==> src/rtl/alu_pkg.sv <==
// alu_pkg
// Shared definitions for the RV32I integer ALU and the control decoder that
// drives it: the datapath width and the 4-bit ALU operation encoding.
package alu_pkg;

    // Datapath width of the core.
    localparam int XLEN = 32;

    // Operation select driven onto ALUControl. Codes 1010-1110 are branch
    // conditions; they also produce A-B so a BEQ decision can use zero.
    typedef enum logic [3:0] {
        ALU_ADD  = 4'b0000,
        ALU_SUB  = 4'b0001,
        ALU_AND  = 4'b0010,
        ALU_OR   = 4'b0011,
        ALU_XOR  = 4'b0100,
        ALU_SLT  = 4'b0101,
        ALU_SLTU = 4'b0110,
        ALU_SLL  = 4'b0111,
        ALU_SRL  = 4'b1000,
        ALU_SRA  = 4'b1001,
        ALU_BNE  = 4'b1010,
        ALU_BLT  = 4'b1011,
        ALU_BGE  = 4'b1100,
        ALU_BLTU = 4'b1101,
        ALU_BGEU = 4'b1110,
        ALU_RSVD = 4'b1111
    } aluOp_t;

endpackage

==> src/rtl/alu_cmp.sv <==
// alu_cmp
// Operand comparator shared by SLT/SLTU and the branch-condition ops.
// Ports:
//   a, b        in   operands (two's complement or unsigned, both views given)
//   ltSigned    out  1 when a < b as signed values
//   ltUnsigned  out  1 when a < b as unsigned values
//   equal       out  1 when a == b
module alu_cmp
    import alu_pkg::*;
#(
    parameter int XLEN = alu_pkg::XLEN
) (
    input  logic [XLEN-1:0] a,
    input  logic [XLEN-1:0] b,
    output logic            ltSigned,
    output logic            ltUnsigned,
    output logic            equal
);

    // Purely combinational compares; the signed view reinterprets the same
    // bits so one operand pair serves both the signed and unsigned branches.
    always_comb begin
        ltSigned   = $signed(a) < $signed(b);
        ltUnsigned = a < b;
        equal      = (a == b);
    end

endmodule

==> src/rtl/alu.sv <==
// alu
// Combinational 32-bit RV32I integer ALU with a registered copy of its outputs
// for pipelined or debug consumers.
// Ports:
//   clk           in   clocks only the registered output copies
//   rst_n         in   synchronous active-low reset of the registered copies
//   ALUControl    in   operation select (alu_pkg::aluOp_t encoding)
//   SrcA, SrcB    in   operands; SrcB low bits also give the shift amount
//   ALUResult     out  combinational result
//   zero          out  combinational, 1 when ALUResult is all zeros
//   comparison    out  combinational branch-condition flag
//   result_q      out  ALUResult registered on rising clk
//   zero_q        out  zero registered on rising clk
//   comparison_q  out  comparison registered on rising clk
module alu
    import alu_pkg::*;
#(
    parameter int XLEN = alu_pkg::XLEN
) (
    input  logic            clk,
    input  logic            rst_n,
    input  logic [3:0]      ALUControl,
    input  logic [XLEN-1:0] SrcA,
    input  logic [XLEN-1:0] SrcB,
    output logic [XLEN-1:0] ALUResult,
    output logic            zero,
    output logic            comparison,
    output logic [XLEN-1:0] result_q,
    output logic            zero_q,
    output logic            comparison_q
);

    localparam int SHAMT_W = $clog2(XLEN);

    logic [SHAMT_W-1:0] shamt;
    logic [XLEN-1:0]    diff;
    logic               ltSigned;
    logic               ltUnsigned;
    logic               equal;

    alu_cmp #(
        .XLEN(XLEN)
    ) u_cmp (
        .a         (SrcA),
        .b         (SrcB),
        .ltSigned  (ltSigned),
        .ltUnsigned(ltUnsigned),
        .equal     (equal)
    );

    // Upper SrcB bits are ignored for shifts; the difference is shared by SUB
    // and every branch op so zero doubles as the BEQ condition.
    assign shamt = SrcB[SHAMT_W-1:0];
    assign diff  = SrcA - SrcB;

    // Operation mux. Defaults first so any unlisted or X select falls back to
    // the reserved behaviour (result 0, no branch) rather than holding state.
    always_comb begin
        ALUResult  = '0;
        comparison = 1'b0;
        case (ALUControl)
            ALU_ADD:  ALUResult = SrcA + SrcB;
            ALU_SUB:  ALUResult = diff;
            ALU_AND:  ALUResult = SrcA & SrcB;
            ALU_OR:   ALUResult = SrcA | SrcB;
            ALU_XOR:  ALUResult = SrcA ^ SrcB;
            ALU_SLT:  ALUResult = {{(XLEN-1){1'b0}}, ltSigned};
            ALU_SLTU: ALUResult = {{(XLEN-1){1'b0}}, ltUnsigned};
            ALU_SLL:  ALUResult = SrcA << shamt;
            ALU_SRL:  ALUResult = SrcA >> shamt;
            ALU_SRA:  ALUResult = $unsigned($signed(SrcA) >>> shamt);
            ALU_BNE: begin
                ALUResult  = diff;
                comparison = !equal;
            end
            ALU_BLT: begin
                ALUResult  = diff;
                comparison = ltSigned;
            end
            ALU_BGE: begin
                ALUResult  = diff;
                comparison = !ltSigned;
            end
            ALU_BLTU: begin
                ALUResult  = diff;
                comparison = ltUnsigned;
            end
            ALU_BGEU: begin
                ALUResult  = diff;
                comparison = !ltUnsigned;
            end
            default: begin
                ALUResult  = '0;
                comparison = 1'b0;
            end
        endcase
    end

    assign zero = (ALUResult == '0);

    // Registered copies of the combinational outputs. Reset clears only these;
    // the combinational path never sees rst_n.
    always_ff @(posedge clk) begin
        if (!rst_n) begin
            result_q     <= '0;
            zero_q       <= 1'b0;
            comparison_q <= 1'b0;
        end else begin
            result_q     <= ALUResult;
            zero_q       <= zero;
            comparison_q <= comparison;
        end
    end

endmodule

==> config.mk <==
export PLATFORM = asap7
export DESIGN_NAME = alu
export DESIGN_NICKNAME = d
export VERILOG_FILES = /design/src/rtl/alu_pkg.sv /design/src/rtl/alu_cmp.sv /design/src/rtl/alu.sv
export SDC_FILE = /design/constraint.sdc
export NUM_CORES = 1
export LEC_CHECK = 0
export BUFFER_PORTS_ARGS = -buffer_cell BUFx2_ASAP7_75t_R
export CELL_PAD_IN_SITES_DETAIL_PLACEMENT = 0
export CELL_PAD_IN_SITES_GLOBAL_PLACEMENT = 1
export CORE_MARGIN = 1
export CORE_UTILIZATION = 39
export CORNER = WC
export CTS_CLUSTER_SIZE = 14
export DETAILED_ROUTE_END_ITERATION = 7
export PLACE_DENSITY = 0.72
export SYNTH_ARGS = -nofsm -noshare
export SYNTH_HDL_FRONTEND = slang
export SYNTH_SLANG_ARGS = --single-unit
export TNS_END_PERCENT = 10
==> constraint.sdc <==
# times in ps, capacitances in fF
create_clock -name clk -period 1685 [get_ports clk]
set_input_delay 168.5 -clock clk [delete_from_list [all_inputs] [get_ports clk]]
set_output_delay 168.5 -clock clk [all_outputs]
set_load 2 [all_outputs]
==> key figures, run 1 <==
Die
  – Die Span Y: 24.0 um
  – Cell Rows: between 80 and 90
  – Ports: 138
  – Core area: between 400 and 500 sq um
  – Die Area: between 500 and 600 sq um
  – Chip width: 24.0 um
  – Initial Util: between 30 and 40%

CTS
  – Sink Count: 34
  – CTS tree: done
  – Htree depth: 2
  – CTS clock-pin slew for the worst setup and hold paths: roughly 22 ps
  – Post-CTS resize count: 0
  – Postcts setup bufs: 0
  – Number of buffers created by CTS: 5
  – Max Root-Sink Buffers: 2
  – Root buf cell: BUFx8
  – CTS Hold Bufs: 0

STA
  – Final Slew Violations: 0
  – Final min period: about 1300 ps
  – Slew margin rel.: roughly a fifth
  – Highest Clock Rate: about 750 MHz
  – Final Hold Fails: 0
  – RSZ-0062 raised after global routing: no
  – TNS Setup: 0 ps
  – Worst Tran Pin Value: 260 ps
  – Final period util: about four fifths
  – Final Setup Violations: 0

Cells and area
  – Final non-filler cell total: approximately 1900
  – Antenna Cells: 0
  – Synth-to-layout area growth: 2.66%
  – Nets@finish: 1845
  – Share of layout cells above drive strength 1: 44.9%

Hold path
  – Worst hold path class: input port to flip-flop
  – Hold path startpoint: rst_n
  – Hold Path Cell Cnt: 2
  – Min-Delay Endpoint: result_q[20]

Detailed routing
  – Final WL: 7.21 mm
  – M4 WL: a little under 1 mm
  – # DRC: 0
  – ANT nets after route: 0
  – DRT M2 WL: between 2 and 2.5 mm
  – Vias: approximately 19000
  – Initial drt markers: 526
  – M3 WL: about 3.4 mm
  – Number of vias per cell: 9.72
  – Routed wire per std cell: around 3.7 um
  – Max Used Layer: M7
  – Pre-antenna DRT Iters: 5

Setup path
  – Worst EP arrival: between 1000 and 1500 ps
  – CP max-delay cell: INVx2
  – Crit Path Max Fanout: 30
  – Crit path buffers/inverters: 4
  – Biggest cell delay along the critical path: between 90 and 100 ps
  – CP startpoint kind: input port
  – Critical path type: input port to primary output
  – Worst setup startpoint: SrcB[3]
  – Crit path capture type: primary output
  – Cell family with the largest share of critical-path delay: simple AND/OR/NAND/NOR gates
  – Cells along the critical path: BUFx3 > INVx2 > AND3x1 > AOI221x1 > AOI221x1 > OAI21x1 > AND3x1 > OAI21x1 > AOI21x1 > MAJx2 > MAJx2 > FAx1 > INVx1 > AND4x1 > AOI21x1 > OA211x2 > OA211x2 > OAI21x1 > NOR3x1 > AND3x1 > AND5x1 > AND3x1 > BUFx2
  – Cell mode on critical path: AND3x1
  – CP required: 1517 ps

Placement
  – IO buf count: 137
  – Detail Placement HPWL: ~5.9 mm
  – GPL Wtd Cong: slightly above 0.7
  – Placed instance count: approximately 1900

Synthesis
  – Cells after Synth: ~1800
  – Synth cell types: between 50 and 60
  – Synth Cell Area: 189 sq um
  – Yosys warning count: 1
  – Post-synthesis sequential area ratio: under 10%
  – Mapped Nets: roughly 1800
  – Yosys reg bits: 34
  – Syn avg cell area: approximately 0.11 sq um
  – Commonest register cell after synthesis: DFFHQNx1
  – Post-synth ARST share: 0%

Job
  – Max-cap violations: 0

Power and ir drop
  – Worst VDD drop: around 780 uV
  – PwrDens: about 900 nW/um^2
  – Total Power: ~170 uW
  – Pleak: between 2000 and 2500 nW

GRT
  – Grt total ovfl: 0
  – Global-route wire length before repair: 10.0 mm
  – Largest net degree at the start of global routing: 91
  – Global Route Usage Sum: roughly 14%
  – Number of global-route vias before repair: 15800

Run status
  – Status: finished, final reports clean
flip-flops by register name, summed over array words and instances (netlist names):
signal / cells
zero_q: 1
result_q: 32
comparison_q: 1
power breakdown:
group	leakage [nW]	internal [mW]	switching, mW
Clock	37.4	0.0174	0.00798
Combinational	1980	0.0551	0.0689
Sequential	94.6	0.0220	0.000528
logic make-up (layout without fill, tap and decap cells):
group	after synthesis	in the layout	synth area share (%)
compound gates	679	679	43.8
simple gates	626	626	30.5
buf+inv	296	305	10.2
xor+xnor	76	76	6.49
fa+ha+maj	53	53	3.80
flops	34	34	5.26
how the worst max path moves through the flow:
| stage | depth (start not counted) | slack [ps] | endpoint |
|---|---|---|---|
| 2_1_floorplan | 23 | 502 | zero |
| 3_3_place_gp | 23 | 371 | zero |
| 3_5_place_dp | 23 | 369 | zero |
| 4_1_cts | 23 | 367 | zero |
| 5_1_grt | 23 | 323 | zero |
| 6_report | 23 | 353 | zero |
layout make-up:
type	count	area [sq um]
fill	2559	286
multi-input combinational	1434	159
timing repair buffer	154	11.4
sequential	34	9.91
inverter	143	6.36
tap	162	4.72
clock buffer	7	1.75
clock inverter	1	0.0729
synth_stat cells, types with 10 or more instances:
cell | number | area [sq um]
AO22x1 | 51 | 6.69
OR3x1 | 84 | 7.35
AND4x1 | 42 | 4.29
DFFHQNx1 | 34 | 9.91
AND5x1 | 16 | 1.87
NAND2x1 | 124 | 10.8
AO21x1 | 143 | 12.5
AO221x1 | 34 | 4.96
AND3x1 | 72 | 6.30
OA211x2 | 112 | 13.1
MAJx2 | 50 | 6.56
INVx1 | 139 | 6.08
AOI21x1 | 37 | 4.32
XNOR2x2 | 42 | 6.74
AOI221x1 | 14 | 2.86
OAI22x1 | 12 | 1.75
OR2x2 | 49 | 4.29
AOI22x1 | 14 | 2.04
AO32x1 | 26 | 3.03
AND2x2 | 150 | 13.1
NOR2x1 | 44 | 3.85
OR4x1 | 25 | 2.55
OA21x2 | 131 | 13.4
XOR2x2 | 31 | 4.97
BUFx2 | 112 | 8.16
OA22x2 | 10 | 1.46
OAI21x1 | 36 | 4.20
AO211x2 | 10 | 2.33
AOI211x1 | 12 | 2.10
AO31x2 | 16 | 3.73
BUFx3 | 22 | 1.92
layout by cell type (no fill, tap or decap), types with 34 or more instances in the layout:
master,count
AND2x2,150
BUFx2,148
AO21x1,143
INVx1,137
OA21x2,131
NAND2x1,124
OA211x2,112
OR3x1,84
AND3x1,72
AO22x1,51
MAJx2,50
OR2x2,49
NOR2x1,44
AND4x1,42
XNOR2x2,42
AOI21x1,37
OAI21x1,36
AO221x1,34
DFFHQNx1,34
through the flow:
| step | instance area, sq um | hold slack [ps] | setup slack (ps) | utilization [%] |
|---|---|---|---|---|
| 2_1_floorplan | 189 | 171 | 502 | - |
| 3_3_place_gp | 192 | 265 | 371 | 40.0 |
| 3_5_place_dp | 192 | 264 | 369 | 40.0 |
| 4_1_cts | 194 | 185 | 367 | 40.4 |
| 5_1_grt | 194 | 189 | 323 | 40.4 |
| 6_report | 194 | 184 | 353 | 40.4 |
per-layer routing:
layer | global-route usage [%] | vias up
M7 | 0.145 | -
M3 | 29.0 | 1738
M2 | 31.5 | 10200
M1 | - | 6519
M4 | 5.07 | 286
M5 | 4.20 | 19
M6 | 0 | 2
Note: power is estimated with default switching activity, not from simulation.
==> run 2: changes to the inputs <==
--- a/config.mk
+++ b/config.mk
@@ -13,7 +13,7 @@
 export CORNER = WC
 export CTS_CLUSTER_SIZE = 14
 export DETAILED_ROUTE_END_ITERATION = 7
-export PLACE_DENSITY = 0.72
+export PLACE_DENSITY = 0.74
 export SYNTH_ARGS = -nofsm -noshare
 export SYNTH_HDL_FRONTEND = slang
 export SYNTH_SLANG_ARGS = --single-unit
==> constraint.sdc (replaced) <==
# times in ps, capacitances in fF
create_clock -name clk -period 1200 [get_ports clk]
set_input_delay 120 -clock clk [delete_from_list [all_inputs] [get_ports clk]]
set_output_delay 120 -clock clk [all_outputs]
set_load 2 [all_outputs]
==> key figures, run 2 (synthesis results as in run 1) <==
Run status
  – Status: finished, final reports clean

Setup path
  – CP max-delay cell: AND5x1
  – Worst setup startpoint: SrcB[12]
  – Cells along the critical path: BUFx2 > XNOR2x2 > AND2x2 > AND3x1 > AND5x1 > OAI21x1 > AND3x1 > OAI21x1 > AOI21x1 > MAJx2 > MAJx2 > FAx1 > INVx1 > AND4x1 > AOI21x1 > OA211x2 > OA211x2 > OAI21x1 > NOR3x1 > AND3x1 > AND5x1 > AND3x1 > BUFx2
  – CP startpoint kind: input port
  – Crit path capture type: primary output
  – Capture point of the worst path: zero
  – Crit Path Max Fanout: 7 (-77%)
  – Cell mode on critical path: AND3x1
  – CP required: 1080 ps (-436 ps)
  – Biggest cell delay along the critical path: 69 ps (-30 ps)
  – Critical path type: input port to primary output
  – Worst EP arrival: 1032 ps (-131 ps)

Cells and area
  – Biggest regs: result_q x32, comparison_q x1, zero_q x1
  – Post-layout util: 41.0% (+0.57 points)
  – FF/Latch Area: 9.91 sq um (unchanged)
  – Nets@finish: 1880 (+1.9%)
  – Area of the multi-input gates: 159 sq um (unchanged)
  – Most common cell after layout, fill and taps aside: BUFx2
  – Filler cell count: 2618 (+2.3%)
  – Most frequent cells in the layout: 178 x BUFx2, 150 x AND2x2, 143 x AO21x1
  – Antenna Cells: 0 (unchanged)
  – Max reg flops: 32 (unchanged)
  – Largest Register: result_q
  – Share of layout cells above drive strength 1: 46.0% (+1.1 points)
  – Synth-to-layout area growth: 4.11%

Die
  – Die Span Y: 24.0 um (unchanged)
  – Initial Util: 39.3% (unchanged)
  – Ports: 138 (unchanged)
  – Chip width: 24.0 um (unchanged)
  – Core area: 479 sq um (unchanged)
  – Cell Rows: 81 (unchanged)
  – Die Area: 576 sq um (unchanged)

GRT
  – Largest net degree at the start of global routing: 90 (-1.1%)
  – Global-route wire length before repair: 10.1 mm (+0.78%)
  – Number of global-route vias before repair: 15800 (+0.30%)
  – Grt total ovfl: 0 (unchanged)
  – Global Route Usage Sum: 14.4% (+0.11 points)

STA
  – RSZ-0062 raised after global routing: no
  – Worst Tran Pin Value: 235 ps (-25.1 ps)
  – Final min period: between 1000 and 1500 ps
  – TNS Setup: 0 ps (unchanged)
  – Final Setup Violations: 0 (unchanged)
  – Final period util: roughly 96%
  – Final Hold Fails: 0 (unchanged)
  – Final Slew Violations: 0 (unchanged)
  – Slew margin rel.: 26.5% (+7.8 points)
  – Highest Clock Rate: ~870 MHz

Power and ir drop
  – PwrDens: 1250 nW/um^2 (+39%)
  – Clock network power share: 14.5% (about the same)
  – Internal power: 134 uW (+42%)
  – Reg power frac: 12.9% (about the same)
  – Pleak: 2150 nW (+1.9%)
  – Sw Pwr: 109 uW (+41%)
  – Switching Fraction: 44.5% (+0.060 points)
  – Worst VDD drop: 1010 uV (+30%)
  – Logic pwr share: 72.6% (+0.2 points)
  – Total Power: 245 uW (+41%)

CTS
  – CTS Hold Bufs: 0 (unchanged)
  – CTS tree: done
  – Root buf cell: BUFx8
  – Number of buffers created by CTS: 5 (unchanged)
  – Sink Count: 34 (unchanged)
  – Htree depth: 2 (unchanged)
  – Postcts setup bufs: 0 (unchanged)
  – CTS clock-pin slew for the worst setup and hold paths: 26 ps (+3 ps)
  – Post-CTS resize count: 0 (unchanged)
  – Max Root-Sink Buffers: 2 (unchanged)

Detailed routing
  – Routed wire per std cell: 3.69 um (-1.0%)
  – Number of vias per cell: 9.73 (+0.15%)
  – Initial drt markers: 683 (+30%)
  – ANT nets after route: 0 (unchanged)
  – Pre-antenna DRT Iters: 4 (-1)
  – Final WL: 7.27 mm (+0.78%)
  – Vias: 19200 (+2.0%)
  – # DRC: 0 (unchanged)

Job
  – Max-cap violations: 0 (unchanged)

Placement
  – IO buf count: 137 (unchanged)
  – GPL Wtd Cong: 0.695 (-3.0%)
  – Detail Placement HPWL: 5.95 mm (+1.3%)

Hold path
  – Worst hold path class: input port to flip-flop
-- run 2: power by group through the flow --
stage	clock network [mW]	logic, mW	registers [mW]
detailed placement	0	0.175	0.0326
global placement	0	0.174	0.0326
floorplan	0	0.142	0.0325
CTS	0.0358	0.175	0.0317
global route	0.0368	0.183	0.0318
finish	0.0356	0.178	0.0317
-- run 2: metal layers --
| layer | global-route usage [%] | routed length (um) | vias up |
|---|---|---|---|
| M1 | - | - | 6591 |
| M2 | 31.8 | 2360 | 10400 |
| M3 | 29.3 | 3480 | 1903 |
| M4 | 4.79 | 1070 | 253 |
| M5 | 4.26 | 344 | 10 |
| M6 | 0 | 7 | 4 |
| M7 | 0.164 | 9 | - |
-- run 2: worst max-delay path: cells and delay by family --
| family | cells | cell delay [ps] |
|---|---|---|
| simple gates | 9 | 397 |
| compound gates | 7 | 219 |
| fa+ha+maj | 3 | 132 |
| buf+inv | 3 | 100 |
| xor+xnor | 1 | 59 |
-- run 2: worst min-delay path by stage --
stage,startpoint,endpoint,slack (ps),cells after the start
2_1_floorplan,rst_n,result_q[20],123,1
6_report,rst_n,result_q[20],132,2
3_3_place_gp,rst_n,result_q[20],215,2
4_1_cts,rst_n,result_q[20],135,2
3_5_place_dp,rst_n,result_q[20],216,2
5_1_grt,rst_n,result_q[20],139,2
-- run 2: per-stage QoR --
stage	cell area (sq um)	hold slack (ps)	instances	setup WS [ps]
floorplan	189	123	1764	114
global placement	195	215	1962	67.0
detailed placement	195	216	1962	59.6
CTS	196	135	1970	57.6
global route	196	139	1970	28.1
finish	196	132	1970	47.6
-- run 2: cell type report --
class	instances	area share, %
sequential	34	5.05
inverter	143	3.24
timing repair buffer	189	7.20
multi-input combinational	1434	81.2
clock inverter	1	0.0371
clock buffer	7	0.891
tap	162	2.41
==> run 3: changes to the inputs <==
--- a/config.mk
+++ b/config.mk
@@ -5,15 +5,16 @@
 export SDC_FILE = /design/constraint.sdc
 export NUM_CORES = 1
 export LEC_CHECK = 0
-export BUFFER_PORTS_ARGS = -buffer_cell BUFx2_ASAP7_75t_R
 export CELL_PAD_IN_SITES_DETAIL_PLACEMENT = 0
 export CELL_PAD_IN_SITES_GLOBAL_PLACEMENT = 1
+export CORE_ASPECT_RATIO = 0.7
 export CORE_MARGIN = 1
 export CORE_UTILIZATION = 39
 export CORNER = WC
 export CTS_CLUSTER_SIZE = 14
 export DETAILED_ROUTE_END_ITERATION = 7
-export PLACE_DENSITY = 0.74
+export DONT_BUFFER_PORTS = 1
+export PLACE_DENSITY = 0.71
 export SYNTH_ARGS = -nofsm -noshare
 export SYNTH_HDL_FRONTEND = slang
 export SYNTH_SLANG_ARGS = --single-unit
==> key figures, run 3 (synthesis results as in run 1) <==
Run status
  – Status: finished with violations
  – Failing checks: slew limit

Setup path
  – Critical path type: input port to primary output
  – Cell family with the largest share of critical-path delay: compound AO/OA/AOI/OAI gates
  – Crit Path Max Fanout: 68 (+61)
  – Cell mode on critical path: AND3x1
  – CP max-delay cell: AND5x1
  – Worst EP arrival: 1011 ps (-21 ps)
  – CP required: 1080 ps (about the same)
  – Crit path capture type: primary output
  – Worst setup startpoint: SrcB[3]
  – Biggest cell delay along the critical path: 66 ps (-3 ps)
  – CP startpoint kind: input port
  – Crit path buffers/inverters: 2 (-1)
  – Cells along the critical path: INVx2 > AND3x1 > AOI221x1 > AOI221x1 > OAI21x1 > AND3x1 > OAI21x1 > AOI21x1 > MAJx2 > MAJx2 > FAx1 > INVx1 > AND4x1 > AOI21x1 > OA211x2 > OA211x2 > OAI21x1 > NOR3x1 > AND3x1 > AND5x1 > AND3x1

CTS
  – CTS clock-pin slew for the worst setup and hold paths: 22 ps (-4 ps)
  – CTS tree: done
  – Number of buffers created by CTS: 5 (unchanged)
  – Sink Count: 34 (unchanged)
  – CTS Hold Bufs: 0 (unchanged)
  – Post-CTS resize count: 0 (unchanged)
  – Postcts setup bufs: 0 (unchanged)
  – Root buf cell: BUFx8
  – Max Root-Sink Buffers: 2 (unchanged)
  – Htree depth: 2 (unchanged)

STA
  – Final Setup Violations: 0 (unchanged)
  – Final Hold Fails: 0 (unchanged)
  – Highest Clock Rate: 884 MHz (+1.9%)
  – TNS Setup: 0 ps (unchanged)
  – Slew margin rel.: -7.71% (-34 points)
  – Worst Tran Pin Value: 345 ps (+109 ps)
  – Final WS setup: 68.9 ps (+21.3 ps)
  – Final min period: 1131 ps (-21.3 ps)
  – RSZ-0062 raised after global routing: no
  – Final period util: 94.3% (-1.8 points)
  – Final Slew Violations: 48 (+48)

GRT
  – Global-route wire length before repair: 10.5 mm (+3.4%)
  – Global Route Usage Sum: 15.3% (+0.88 points)
  – Number of global-route vias before repair: 15300 (-3.3%)
  – Grt total ovfl: 0 (unchanged)
  – Largest net degree at the start of global routing: 145 (+61%)

Cells and area
  – Antenna Cells: 0 (unchanged)
  – Synth-to-layout area growth: -2.67%
  – Share of layout cells above drive strength 1: 40.3% (-5.7 points)
  – Most frequent cells in the layout: 150 x AND2x2, 143 x AO21x1, 138 x INVx1
  – Max reg flops: 32 (unchanged)
  – Biggest regs: result_q x32, comparison_q x1, zero_q x1
  – Nets@finish: 1709 (-9.1%)
  – Final non-filler cell total: 1805 (-8.4%)
  – Finished layout cell area: 184 sq um (-6.5%)
  – Most common cell after layout, fill and taps aside: AND2x2
  – Largest Register: result_q

Detailed routing
  – Routed wire per std cell: 4.29 um (+16%)
  – M3 WL: 2.96 mm (-15%)
  – Final WL: 7.74 mm (+6.5%)
  – Max Used Layer: M6
  – Pre-antenna DRT Iters: 6 (+2)
  – Initial drt markers: 714 (+4.5%)
  – ANT nets after route: 0 (unchanged)
  – # DRC: 0 (unchanged)
  – M4 WL: 1.92 mm (+81%)
  – Vias: 19000 (-0.98%)
  – DRT M2 WL: 2.50 mm (+6.1%)
  – Number of vias per cell: 10.5 (+8.1%)

Die
  – Die Area: 577 sq um (+0.24%)
  – Cell Rows: 67 (-17%)
  – Chip width: 28.3 um (+18%)
  – Die Span Y: 20.4 um (-15%)
  – Initial Util: 39.7% (+0.39 points)
  – Ports: 138 (unchanged)
  – Core area: 475 sq um (-0.99%)

Power and ir drop
  – PwrDens: 1190 nW/um^2 (-4.7%)
  – Pleak: 1950 nW (-9.3%)
  – Worst VDD drop: 750 uV (-25%)

Hold path
  – Worst hold path class: input port to flip-flop
  – Hold path startpoint: rst_n
  – Min-Delay Endpoint: result_q[20]
  – Hold Path Cell Cnt: 1 (-1)

Placement
  – IO buf count: 0 (-100%)
  – Dpl cell area: 182 sq um (-6.5%)
  – GPL Wtd Cong: 0.744 (+7.0%)
  – Worst slack, placed: 91.2 ps (+31.6 ps)
  – Detail Placement HPWL: 6.20 mm (+4.2%)
  – Placed instance count: 1797 (-8.4%)

Job
  – Max-cap violations: 0 (unchanged)
==> run 3: per-stage QoR <==
step           total power [mW]  hold slack (ps)  util (%)
3_5_place_dp              0.183              126      38.3
5_1_grt                   0.223             47.2      38.7
6_report                  0.219             51.1      38.7
4_1_cts                   0.215             48.1      38.7
3_3_place_gp              0.183              127      38.3
2_1_floorplan             0.174              123         -
==> run 3: layout make-up <==
cell class                 count  area (sq um)
multi-input combinational   1434           159
sequential                    34          9.91
clock buffer                   8          1.63
timing repair buffer          18          1.39
tap                          168          4.90
inverter                     143          6.34
fill                        2411           291
==> run 3: worst max-delay path by stage <==
stage	cells past startpoint	slack, ps	end
5_1_grt	21	42	zero
2_1_floorplan	23	114	zero
4_1_cts	21	89	zero
3_5_place_dp	21	91	zero
3_3_place_gp	21	100	zero
6_report	21	69	zero
==> run 3: layer usage <==
layer  track usage, %  vias to the layer above
M6              0.918                        0
M2               34.3                    10100
M3               24.7                     2347
M5               3.02                       32
M1                  -                     6248
M7                  0                        -
M4               13.4                      285
==> run 3: where the power goes <==
group          internal [mW]  total [mW]  leakage, nW  switching (mW)
combinational         0.0691       0.155         1820          0.0843
sequential            0.0309      0.0317         94.6        0.000737
clock                 0.0215      0.0318         32.5          0.0102
